$ cat config.mk
export PLATFORM = asap7
export DESIGN_NAME = tx_gearbox_feed
export DESIGN_NICKNAME = d
export VERILOG_FILES = /design/src/rtl/tx_gearbox_feed.sv
export SDC_FILE = /design/constraint.sdc
export NUM_CORES = 1
export LEC_CHECK = 0
export BUFFER_PORTS_ARGS = -buffer_cell BUFx3_ASAP7_75t_R
export CORE_UTILIZATION = 35
export CORNER = TC
export DETAILED_ROUTE_END_ITERATION = 8
export GPL_TIMING_DRIVEN = 0
export SYNTH_ARGS = -nofsm -noshare
export SYNTH_HDL_FRONTEND = slang
export SYNTH_SLANG_ARGS = --single-unit
$ cat constraint.sdc
# times in ps, capacitances in fF
create_clock -name clk_i -period 380 [get_ports clk_i]
set_input_delay 38 -clock clk_i [delete_from_list [all_inputs] [get_ports clk_i]]
set_output_delay 38 -clock clk_i [all_outputs]
set_load 1 [all_outputs]
$ cat src/rtl/tx_gearbox_feed.sv
// TX tail: 66b block FIFO, external-gearbox sequence counter with pause cycle, DATA_W serialiser, IDLE fill.
// Optional internal scrambler (1+x^39+x^58) enabled by defining TX_FEED_SCRAMBLE_EN.
module tx_gearbox_feed #(
  parameter int unsigned DATA_W     = 32,
  parameter int unsigned SEQ_MAX    = 32,
  parameter int unsigned FIFO_DEPTH = 4
) (
  input  logic                          clk_i,
  input  logic                          rst_i,
  input  logic [63:0]                   s_data_i,
  input  logic [1:0]                    s_head_i,
  input  logic                          s_valid_i,
  output logic                          s_ready_o,
  output logic [DATA_W-1:0]             data_o,
  output logic [5:0]                    head_o,
  output logic [6:0]                    sequence_o,
  output logic                          underflow_o,
  output logic [$clog2(FIFO_DEPTH):0]   fifo_level_o
);

  localparam int unsigned WPB   = 64 / DATA_W;
  localparam int unsigned IDX_W = (WPB > 1) ? $clog2(WPB) : 1;
  localparam int unsigned PTR_W = $clog2(FIFO_DEPTH);
  localparam int unsigned LVL_W = PTR_W + 1;
  localparam logic [65:0] IDLE_BLK = {2'b10, 64'h0000_0000_0000_001E};

  logic [65:0]       mem_q [FIFO_DEPTH];
  logic [PTR_W-1:0]  wr_ptr_q, wr_ptr_d, rd_ptr_q, rd_ptr_d;
  logic [LVL_W-1:0]  level_q, level_d;
  logic              ready_q, ready_d;
  logic [6:0]        seq_q, seq_d, seqo_q, seqo_d;
  logic [IDX_W-1:0]  widx_q, widx_d;
  logic [63:0]       cur_data_q, cur_data_d;
  logic [1:0]        cur_head_q, cur_head_d;
  logic [DATA_W-1:0] data_q, data_d;
  logic [5:0]        head_q, head_d;
  logic              uf_q, uf_d;

  logic        push, pop, fifo_pop, empty;
  logic [65:0] raw_blk;
  logic [63:0] blk_data;

  // Pop decision and raw block selection (FIFO head or IDLE fill)
  always_comb begin
    empty    = (level_q == '0);
    push     = s_valid_i && ready_q;
    pop      = (seq_q != 7'(SEQ_MAX)) && (widx_q == '0);
    fifo_pop = pop && !empty;
    raw_blk  = empty ? IDLE_BLK : mem_q[rd_ptr_q];
  end

`ifdef TX_FEED_SCRAMBLE_EN
  logic [57:0] scr_q, scr_d, scr_st;
  logic        scr_bit;

  // Self-synchronous scrambler, bit 0 first; state holds the last 58 scrambled bits
  always_comb begin
    scr_st   = scr_q;
    scr_bit  = 1'b0;
    blk_data = '0;
    for (int i = 0; i < 64; i++) begin
      scr_bit     = raw_blk[i] ^ scr_st[38] ^ scr_st[57];
      blk_data[i] = scr_bit;
      scr_st      = {scr_st[56:0], scr_bit};
    end
    scr_d = pop ? scr_st : scr_q;
  end

  always_ff @(posedge clk_i or posedge rst_i) begin
    if (rst_i) scr_q <= '1;
    else       scr_q <= scr_d;
  end
`else
  always_comb blk_data = raw_blk[63:0];
`endif

  always_comb begin
    wr_ptr_d   = push ? wr_ptr_q + PTR_W'(1) : wr_ptr_q;
    rd_ptr_d   = fifo_pop ? rd_ptr_q + PTR_W'(1) : rd_ptr_q;
    level_d    = level_q;
    if (push && !fifo_pop)      level_d = level_q + LVL_W'(1);
    else if (!push && fifo_pop) level_d = level_q - LVL_W'(1);
    ready_d    = (level_d < LVL_W'(FIFO_DEPTH));

    seq_d      = (seq_q == 7'(SEQ_MAX)) ? 7'd0 : seq_q + 7'd1;
    seqo_d     = seq_q;
    widx_d     = widx_q;
    cur_data_d = cur_data_q;
    cur_head_d = cur_head_q;
    data_d     = data_q;
    head_d     = head_q;
    uf_d       = pop && empty;

    // Pause cycle (seq==SEQ_MAX) leaves word index and outputs untouched
    if (seq_q != 7'(SEQ_MAX)) begin
      widx_d = (widx_q == IDX_W'(WPB - 1)) ? '0 : widx_q + IDX_W'(1);
      if (pop) begin
        cur_data_d = blk_data;
        cur_head_d = raw_blk[65:64];
        data_d     = blk_data[DATA_W-1:0];
        head_d     = {4'b0000, raw_blk[65:64]};
      end else begin
        data_d     = cur_data_q[DATA_W*int'(widx_q) +: DATA_W];
        head_d     = {4'b0000, cur_head_q};
      end
    end
  end

  always_ff @(posedge clk_i) begin
    if (push) mem_q[wr_ptr_q] <= {s_head_i, s_data_i};
  end

  always_ff @(posedge clk_i or posedge rst_i) begin
    if (rst_i) begin
      wr_ptr_q   <= '0;
      rd_ptr_q   <= '0;
      level_q    <= '0;
      ready_q    <= 1'b0;
      seq_q      <= '0;
      seqo_q     <= '0;
      widx_q     <= '0;
      cur_data_q <= '0;
      cur_head_q <= '0;
      data_q     <= '0;
      head_q     <= '0;
      uf_q       <= 1'b0;
    end else begin
      wr_ptr_q   <= wr_ptr_d;
      rd_ptr_q   <= rd_ptr_d;
      level_q    <= level_d;
      ready_q    <= ready_d;
      seq_q      <= seq_d;
      seqo_q     <= seqo_d;
      widx_q     <= widx_d;
      cur_data_q <= cur_data_d;
      cur_head_q <= cur_head_d;
      data_q     <= data_d;
      head_q     <= head_d;
      uf_q       <= uf_d;
    end
  end

  assign s_ready_o    = ready_q;
  assign data_o       = data_q;
  assign head_o       = head_q;
  assign sequence_o   = seqo_q;
  assign underflow_o  = uf_q;
  assign fifo_level_o = level_q;

endmodule

==> flow_summary.toml, run 1 <==
[outcome]
outcome = "finished, final reports clean"

[logic_synthesis]
ys.flop_type = "DFFHQNx1"
netlist_top_cells_area = "DFFHQNx1 (33%), DFFASRHQNx1 (15%), AO21x1 (13%)"
synthCells = 1737
synth_area_sq_um = 230
ys_seq_area_share_pct = 48.6
yosysMostFrequentCell = "AO21x1"
async_flop_share_pct = 25.8
yosysUniqueCellTypes = 35
yosys_warnings = 1
yosysTopAreaCellShare_pct = 33.4
synth_common_cells = "AO21x1 (333), NOR2x1 (298), DFFHQNx1 (264), INVx1 (223), OA211x2 (135)"
synth_area_per_cell_sq_um = 0.133
ys_ff_latch = 356
synth_area_leader_cell = "DFFHQNx1"

[routing]
wirelength_microns = 5700
wl_m4_microns = 527
wl_m3_microns = 2780
m2Wirelength_microns = 2270
vias_per_cell = 7.04
drc = 0
ant_nets = 0
vias = 16609
routedWlPerCell_microns = 2.41
dr.pass1.iters = 4
drt_iter0_drc = 368

[clocking]
post_cts_resized = 0
numCtsBuffers = 21
clock_sinks = 356
cts-root-buf = "BUFx8"
path_clk_slew_ps = 18
clock_latency_ps = 92
cts_tree = "done"
max-clock-path-buffers = 3
cts_max_level = 1

[power]
total_power_mw = 5.99
peakVddDrop_v = 0.00564
power_density_nw_per_um2 = 22100
p_leak_nw = 210

[finish]
utilization_pct = 41.8
synthToLayoutAreaGrowth_pct = 17.9
drive_above_1_share_pct = 29.4
final_area_sq_um = 271
num-nets-final = 2180
insertedDiodeCount = 0

[floorplanning]
die_w_microns = 27.6
die_h_microns = 27.6
die_area_sq_um = 764
placementRows = 94
core_region_area_sq_um = 650
io_pins = 119
start_util_pct = 35.4

[setup_path]
crit_path_end_kind = "flip-flop"
crit_fanout = 10
reg2reg_depth = 6
crit_type = "flip-flop to flip-flop"
r2r_slack_ps = 63
critPathArrivalTime_ps = 385
cp-start-kind = "flip-flop"
r2r-start = "seq_q[1]$_DFF_PP0_"
crit_start = "seq_q[1]$_DFF_PP0_"
r2r-end = "data_o[26]$_DFFE_PP0P_"
worstPathRequired_ps = 448

[hold_path]
min_from = "s_data_i[22]"
holdPathEnd = "mem_q[1][22]$_DFFE_PP_"
min_path_type = "primary input to flip-flop"
hold_path_depth = 4

[place]
gp_congestion = 0.575
dpl_cell_area_sq_um = 252
portBuffers = 114
dp_hpwl_microns = 4160
post-place-ws_ps = 67.6

[sta]
finalHoldViolations = 0
setup_viol = 0
min_period_ps = 317
rsz0062_at_grt = "no"
fmax_mhz = 3150
tns_ps = 0
fin_skew_ps = 9.75
slew_viol_final = 0
tightest_slew_ps = 89.8
max-slew-margin-rel_pct = 71.9
layout_setup_ws_ps = 63.0
post-route-period-util_pct = 83.4

[grt]
grt_pass1_wl_microns = 8450
grt_usage_pct = 8.81
overflow = 0
grt_pass1_vias = 14705
grt_max_degree = 44

[run]
maxCapViolCount = 0
## cells in the final DEF, fill, tap and decap left out, drive strengths merged, types with 7 or more instances in the layout
cell and n:
XNOR2 10, INV 232, AO32 32, OA211 135, OAI21 29, TIEHI 92
OA22 29, OR4 7, NOR2 298, AND2 9, AO21 333, NAND2 103
OR3 8, BUF 425, DFFASRHQN 92, DFFHQN 264
## how the worst max path moves through the flow
stage                                 end  depth (start not counted)
2_1_floorplan  cur_data_q[32]$_DFFE_PP0P_                          1
3_3_place_gp       data_o[19]$_DFFE_PP0P_                          2
3_5_place_dp       mem_q[1][34]$_DFFE_PP_                          6
4_1_cts            mem_q[1][26]$_DFFE_PP_                          6
5_1_grt            mem_q[0][25]$_DFFE_PP_                          6
6_report           data_o[26]$_DFFE_PP0P_                          6
## what timing repair did
action / CTS / global route
hold buffers: 137 / 4
setup buffers: 0 / 0
hold endpoints to repair: 315 / 10
## state kept, by name, indices dropped and copies added, names as in the netlist
register,count
cur_head_q,2
underflow_o,1
fifo_level_o,3
rd_ptr_q,2
head_o,2
seq_q,7
widx_q,1
sequence_o,7
mem_q,264
cur_data_q,32
wr_ptr_q,2
s_ready_o,1
data_o,32
## through the flow
stage / hold slack (ps) / std cells
2_1_floorplan: 46.2 / 1831
3_3_place_gp: 63.1 / 2181
3_5_place_dp: 52.6 / 2183
4_1_cts: 1.18 / 2356
5_1_grt: 0.572 / 2360
6_report: 3.80 / 2360
## metal layers
| metal | track usage, % | share of wire (%) |
|---|---|---|
| M6 | 0 | 0 |
| M4 | 1.50 | 9.2 |
| M3 | 18.3 | 49 |
| M7 | 0 | 0 |
| M5 | 1.41 | 2.1 |
| M2 | 21.6 | 40 |
## cell families after synthesis
logic type,Yosys count,synth area share [%]
AO/OA/AOI/OAI,565,24.9
XOR/XNOR,12,0.836
buffers and inverters,365,8.87
flip-flops,356,48.6
other,2,0.0380
AND/OR/NAND/NOR,437,16.8
## area by class of cell
class	instances	area, sq um
Clock buffer	27	8.09
Multi-Input combinational cell	1014	97.8
Buffer	141	10.6
Tap cell	236	6.88
Timing Repair Buffer	257	21.0
Clock inverter	9	1.05
Sequential cell	356	112
Inverter	224	9.84
Tie cell	96	4.20
Fill cell	3303	378
## worst max-delay path, cell delays in order (launching register included)
cell and delay [ps]:
DFFASRHQNx1 81, NAND3x1 30, OR5x1 38, BUFx4f 31
BUFx3 32, BUFx2 42, OA22x2 31
## power by group
part | leakage (nW) | internal, mW | switching, mW | total [mW]
combinational | 120 | 1.43 | 1.25 | 2.69
sequential | 76.1 | 2.05 | 0.376 | 2.42
clock | 13.8 | 0.468 | 0.407 | 0.875
total | 210 | 3.95 | 2.04 | 5.99
Note: power is estimated with default switching activity, not from simulation.
==> run 2, diff against run 1 <==
==> constraint.sdc (replaced) <==
# times in ps, capacitances in fF
create_clock -name clk_i -period 285 [get_ports clk_i]
set_input_delay 28.5 -clock clk_i [delete_from_list [all_inputs] [get_ports clk_i]]
set_output_delay 28.5 -clock clk_i [all_outputs]
set_load 1 [all_outputs]
==> run 2 against run 1 <==
Net effect:
- the run now ends with negative setup slack unresolved
- clock skew is 0.15 ps higher
- fmax rose by 9.9%
- wire length rose by 2.7%
- critical path depth is the same
- via count rose by 2.9%
- final cell count is 3.9% higher
- clock power grew 34%
- register-to-register slack got worse by 67 ps
- combinational power up 38%
- critical path type unchanged
- critical endpoint is now data_o[11]$_DFFE_PP0P_
- largest cell class unchanged
==> flow_summary.toml, run 2 (synthesis gave the netlist of run 1 again) <==
[outcome]
outcome = "complete, but fails checks"
failed_checks = "negative setup slack"

[setup_path]
crit_type = "flip-flop to flip-flop"
crit_path_end_kind = "flip-flop"
crit_fanout = 8
crit_start = "seq_q[4]$_DFF_PP0_"
worstPathRequired_ps = 365
r2r-start = "seq_q[4]$_DFF_PP0_"
critPathArrivalTime_ps = 368
cp-start-kind = "flip-flop"

[finish]
fill_cells = 3301
largest_reg_flops = 264
num-nets-final = 2271
insertedDiodeCount = 0
instances_no_fill = 2451
regArea_sq_um = 112
synthToLayoutAreaGrowth_pct = 22.5
final_cell_mix = "AO21x1 (333), NOR2x1 (298), BUFx2 (276)"
mostFrequentLayoutCell = "AO21x1"
drive_above_1_share_pct = 32.6
multi_input_area_sq_um = 98.0
top_register = "mem_q"

[routing]
routedWlPerCell_microns = 2.39
drc = 0
wirelength_microns = 5850
vias_per_cell = 6.97
drt_iter0_drc = 458
ant_nets = 0
dr.pass1.iters = 4
vias = 17089

[power]
power_density_nw_per_um2 = 28700
p_leak_nw = 230
seq_power_share_pct = 39.8
power_frac_comb_pct = 45.7
p_sw_share_pct = 33.8
peakVddDrop_v = 0.00760
switchingPower_mw = 2.74
p_int_mw = 5.36
clkPwrFrac_pct = 14.4
total_power_mw = 8.10

[floorplanning]
core_region_area_sq_um = 650
start_util_pct = 35.4
die_area_sq_um = 764
io_pins = 119
die_h_microns = 27.6
placementRows = 94
die_w_microns = 27.6

[sta]
max-slew-margin-rel_pct = 70.9
setup_viol = 10
rsz0062_at_grt = "yes"
post-route-period-util_pct = 101
tns_ps = -18.1
fin_skew_ps = 9.90
min_period_ps = 289
fmax_mhz = 3470
slew_viol_final = 0
tightest_slew_ps = 93.1
finalHoldViolations = 0
layout_setup_ws_ps = -3.52

[clocking]
max-clock-path-buffers = 3
cts_max_level = 1
clock_latency_ps = 92
cts_tree = "done"
clock_sinks = 356
cts-root-buf = "BUFx8"
numCtsBuffers = 21
path_clk_slew_ps = 17

[grt]
grt_pass1_wl_microns = 8610
grt_pass1_vias = 15128
overflow = 0
grt_usage_pct = 8.96
grt_max_degree = 44

[place]
gp_congestion = 0.575
portBuffers = 114
dp_hpwl_microns = 4160
place_inst = 2183

[run]
maxCapViolCount = 0

[hold_path]
min_path_type = "primary input to async pin"
## run 2: cell count changes in the layout (fill, tap and decap cells not counted), sizes merged
cell / change
BUF: +91
## run 2: cell type report
class                      count  area share [%]
buffer                       140            4.76
tap                          236            2.44
tie                           96            1.49
inverter                     224            3.51
clock buffer                  27            2.87
clock inverter                 9           0.372
timing repair buffer         349            10.1
multi-input combinational   1014            34.8
sequential                   356            39.7
## run 2: what timing repair did
action | 4_1_cts | 5_1_grt
setup endpoints to repair | 311 | 232
resized for setup | 73 | 64
hold buffers | 210 | 0
pin swaps | 4 | 21
setup buffers | 12 | 6
gates cloned | 1 | 4
hold endpoints to repair | 316 | 0
## run 2: critical path: stages (launching register included)
cell	delay [ps]
DFFASRHQNx1	64
INVx2	15
OR5x2	69
BUFx12f	31
BUFx12f	23
OA211x2	36
OA22x2	27
## run 2: per-layer routing
metal | global-route usage, % | vias up | routed length [microns]
M4 | 1.44 | 113 | 513
M3 | 18.7 | 1010 | 2880
M2 | 21.9 | 9435 | 2330
M5 | 1.38 | 2 | 117
M6 | 0 | 0 | 0
M7 | 0 | - | 0
M1 | - | 6529 | -
## run 2: worst paths after layout
path | endpoint | slack [ps] | depth (start not counted)
worst min-delay path | seq_q[4]$_DFF_PP0_ | 6 | 6
worst max register to register | data_o[11]$_DFFE_PP0P_ | -4 | 6
worst min register to register | sequence_o[4]$_DFF_PP0_ | 60 | 1
worst max-delay path | data_o[11]$_DFFE_PP0P_ | -4 | 6
max in group asynchronous | data_o[25]$_DFFE_PP0P_ | 191 | 7
min in group clk_i | wr_ptr_q[0]$_DFFE_PP0P_ | 6 | 4
## run 2: per-stage QoR
stage / util [%] / area (sq um) / hold slack, ps / setup slack (ps)
4_1_cts: 43.0 / 279 / 2.23 / -4.27
5_1_grt: 43.4 / 282 / 2.56 / -7.86
2_1_floorplan: - / 234 / 36.7 / 13.8
3_5_place_dp: 38.8 / 252 / 43.1 / -27.4
3_3_place_gp: 38.7 / 251 / 55.7 / -88.6
6_report: 43.4 / 282 / 5.68 / -3.52
## run 2: power groups by stage
stage	sequential, mW	combinational, mW	clock [mW]
detailed placement	3.28	3.54	0
global route	3.26	3.88	1.21
CTS	3.23	3.66	1.17
global placement	3.28	3.50	0
finish	3.23	3.71	1.17
floorplan	3.24	2.93	0
==> run 3, diff against run 2 <==
--- a/config.mk
+++ b/config.mk
@@ -10,6 +10,7 @@
 export CORNER = TC
 export DETAILED_ROUTE_END_ITERATION = 8
 export GPL_TIMING_DRIVEN = 0
+export SKIP_LAST_GASP = 1
 export SYNTH_ARGS = -nofsm -noshare
 export SYNTH_HDL_FRONTEND = slang
 export SYNTH_SLANG_ARGS = --single-unit
==> run 3 against run 2 <==
Net effect:
- the flow still finishes with violations (negative setup slack)
- utilization decreased by 0.092 points
- clock power about the same
- combinational power about the same
- die area unchanged
- final cell count about the same
- sequential cell count unchanged
- clock skew decreased by 0.51 ps
- sequential share of layout area increased by 0.084 points
- fmax increased by 0.10%
- via count decreased by 0.22%
- final area decreased by 0.21%
==> flow_summary.toml, run 3 (synthesis gave the netlist of run 1 again) <==
[outcome]
outcome = "complete, but fails checks"
failed_checks = "negative setup slack"

[setup_path]
path_depth = 6
r2r_slack_ps = -3
r2r-start = "seq_q[4]$_DFF_PP0_"
cp.buffers_inverters = 3
critPathMostFrequentCell = "BUFx12f"
cpPeakStageDelay_ps = 70
crit_path_end_kind = "flip-flop"
r2r-end = "data_o[13]$_DFFE_PP0P_"
critPathArrivalTime_ps = 368
crit_start = "seq_q[4]$_DFF_PP0_"
crit_fanout = 8
reg2reg_depth = 6
worstPathRequired_ps = 365
crit_type = "flip-flop to flip-flop"
cp-start-kind = "flip-flop"
crit_family = "simple AND/OR/NAND/NOR gates"
worstPathCellList = "INVx2 -> OR5x2 -> BUFx12f -> BUFx12f -> OA211x2 -> OA22x2"
critPathSlowestCell = "OR5x2"
cp-endpoint = "data_o[13]$_DFFE_PP0P_"

[routing]
routedWlPerCell_microns = 2.38
wirelength_microns = 5840
ant_nets = 0
vias = 17052
drc = 0
vias_per_cell = 6.96
drt_iter0_drc = 420
dr.pass1.iters = 4

[clocking]
cts_max_level = 1
clock_latency_ps = 92
cts-root-buf = "BUFx8"
path_clk_slew_ps = 17
cts_tree = "done"
clock_sinks = 356
max-clock-path-buffers = 3
numCtsBuffers = 21

[sta]
post-route-period-util_pct = 101
rsz0062_at_grt = "yes"
setup_viol = 10
max-slew-margin-rel_pct = 71.4
slew_viol_final = 0
layout_setup_ws_ps = -3.22
finalHoldViolations = 0
min_period_ps = 288
fin_skew_ps = 9.39
tightest_slew_ps = 91.4
fmax_mhz = 3470

[grt]
overflow = 0
grt_pass1_vias = 15136
grt_max_degree = 44
grt_pass1_wl_microns = 8610
grt_usage_pct = 8.95

[power]
peakVddDrop_v = 0.00761
total_power_mw = 8.09
power_density_nw_per_um2 = 28800
p_leak_nw = 228

[floorplanning]
start_util_pct = 35.4
die_area_sq_um = 764
die_h_microns = 27.6
die_w_microns = 27.6
placementRows = 94
core_region_area_sq_um = 650
io_pins = 119

[finish]
top_register = "mem_q"
synthToLayoutAreaGrowth_pct = 22.2
insertedDiodeCount = 0
drive_above_1_share_pct = 32.5
mostFrequentLayoutCell = "AO21x1"
final_area_sq_um = 281
num-nets-final = 2270
fill_cells = 3308
final_cell_mix = "AO21x1 (333), NOR2x1 (298), BUFx2 (279)"
largest_reg_flops = 264

[place]
dp_hpwl_microns = 4160
gp_congestion = 0.575
portBuffers = 114
dpl_cell_area_sq_um = 252

[hold_path]
min_path_type = "primary input to async pin"

[run]
maxCapViolCount = 0
run 3: changes by cell type in the layout (fill, tap and decap cells not counted):
cell	previous run	this run
BUFx3	169	170
BUFx2	276	279
BUFx4f	21	23
BUFx12f	6	5
BUFx6f	16	10
run 3: worst reg2reg max path, stage delays in order (launching register included):
cell and delay [ps]:
DFFASRHQNx1 64, INVx2 15, OR5x2 70, BUFx12f 33, BUFx12f 29, OA211x2 40, OA22x2 27
run 3: cell type report:
type / instances / area, sq um / area share, %
Tap cell: 236 / 6.88 / 2.45
Sequential cell: 356 / 112 / 39.8
Inverter: 224 / 9.89 / 3.51
Clock buffer: 27 / 8.09 / 2.88
Multi-Input combinational cell: 1014 / 98.0 / 34.8
Buffer: 140 / 13.1 / 4.66
Timing Repair Buffer: 348 / 28.2 / 10.0
Clock inverter: 9 / 1.05 / 0.373
Tie cell: 96 / 4.20 / 1.49
run 3: repair_timing:
action                                  in CTS  in global routing
hold buffers                               210                  0
hold endpoints to repair                   316                  0
setup buffers                               12                  6
pin swaps                                    4                  4
endpoints found under the setup margin     311                237
gates resized for setup                     71                 48
gates cloned                                 1                  3
run 3: per-stage QoR:
| stage | instances | util, % | hold WS, ps | setup WS (ps) | TNS (ps) |
|---|---|---|---|---|---|
| final | 2450 | 43.3 | 5.77 | -3.22 | -12.7 |
| after global routing | 2450 | 43.3 | 2.56 | -6.32 | -151 |
| after CTS | 2442 | 43.0 | 2.23 | -4.27 | -35.8 |
| after detailed placement | 2183 | 38.8 | 43.1 | -27.4 | -5072 |
| after global placement | 2181 | 38.7 | 55.7 | -88.6 | -11399 |
| after floorplan | 1831 | - | 36.7 | 13.8 | 0 |
run 3: per-layer routing:
metal / global-route usage [%] / up-vias / wire, microns
M1: - / 6527 / -
M2: 21.8 / 9470 / 2320
M3: 18.8 / 933 / 2870
M4: 1.45 / 122 / 519
M5: 1.32 / 0 / 122
M6: 0 / 0 / 0
M7: 0 / - / 0
run 3: worst min-delay path by stage:
stage / start / endpoint / slack (ps) / depth (start not counted)
after floorplan: s_data_i[0] / mem_q[3][0]$_DFFE_PP_ / 37 / 1
after global placement: s_data_i[22] / mem_q[1][22]$_DFFE_PP_ / 56 / 2
after detailed placement: rst_i / sequence_o[6]$_DFF_PP0_ / 43 / 2
after CTS: rst_i / seq_q[4]$_DFF_PP0_ / 2 / 6
after global routing: s_valid_i / wr_ptr_q[0]$_DFFE_PP0P_ / 3 / 4
final: rst_i / seq_q[4]$_DFF_PP0_ / 6 / 6
run 3: report_power, final:
part | internal [mW] | leakage (nW) | total [mW] | switching (mW)
sequential | 2.73 | 76.1 | 3.23 | 0.495
combinational | 2.00 | 138 | 3.70 | 1.70
clock | 0.624 | 13.8 | 1.17 | 0.545
total | 5.35 | 228 | 8.09 | 2.74
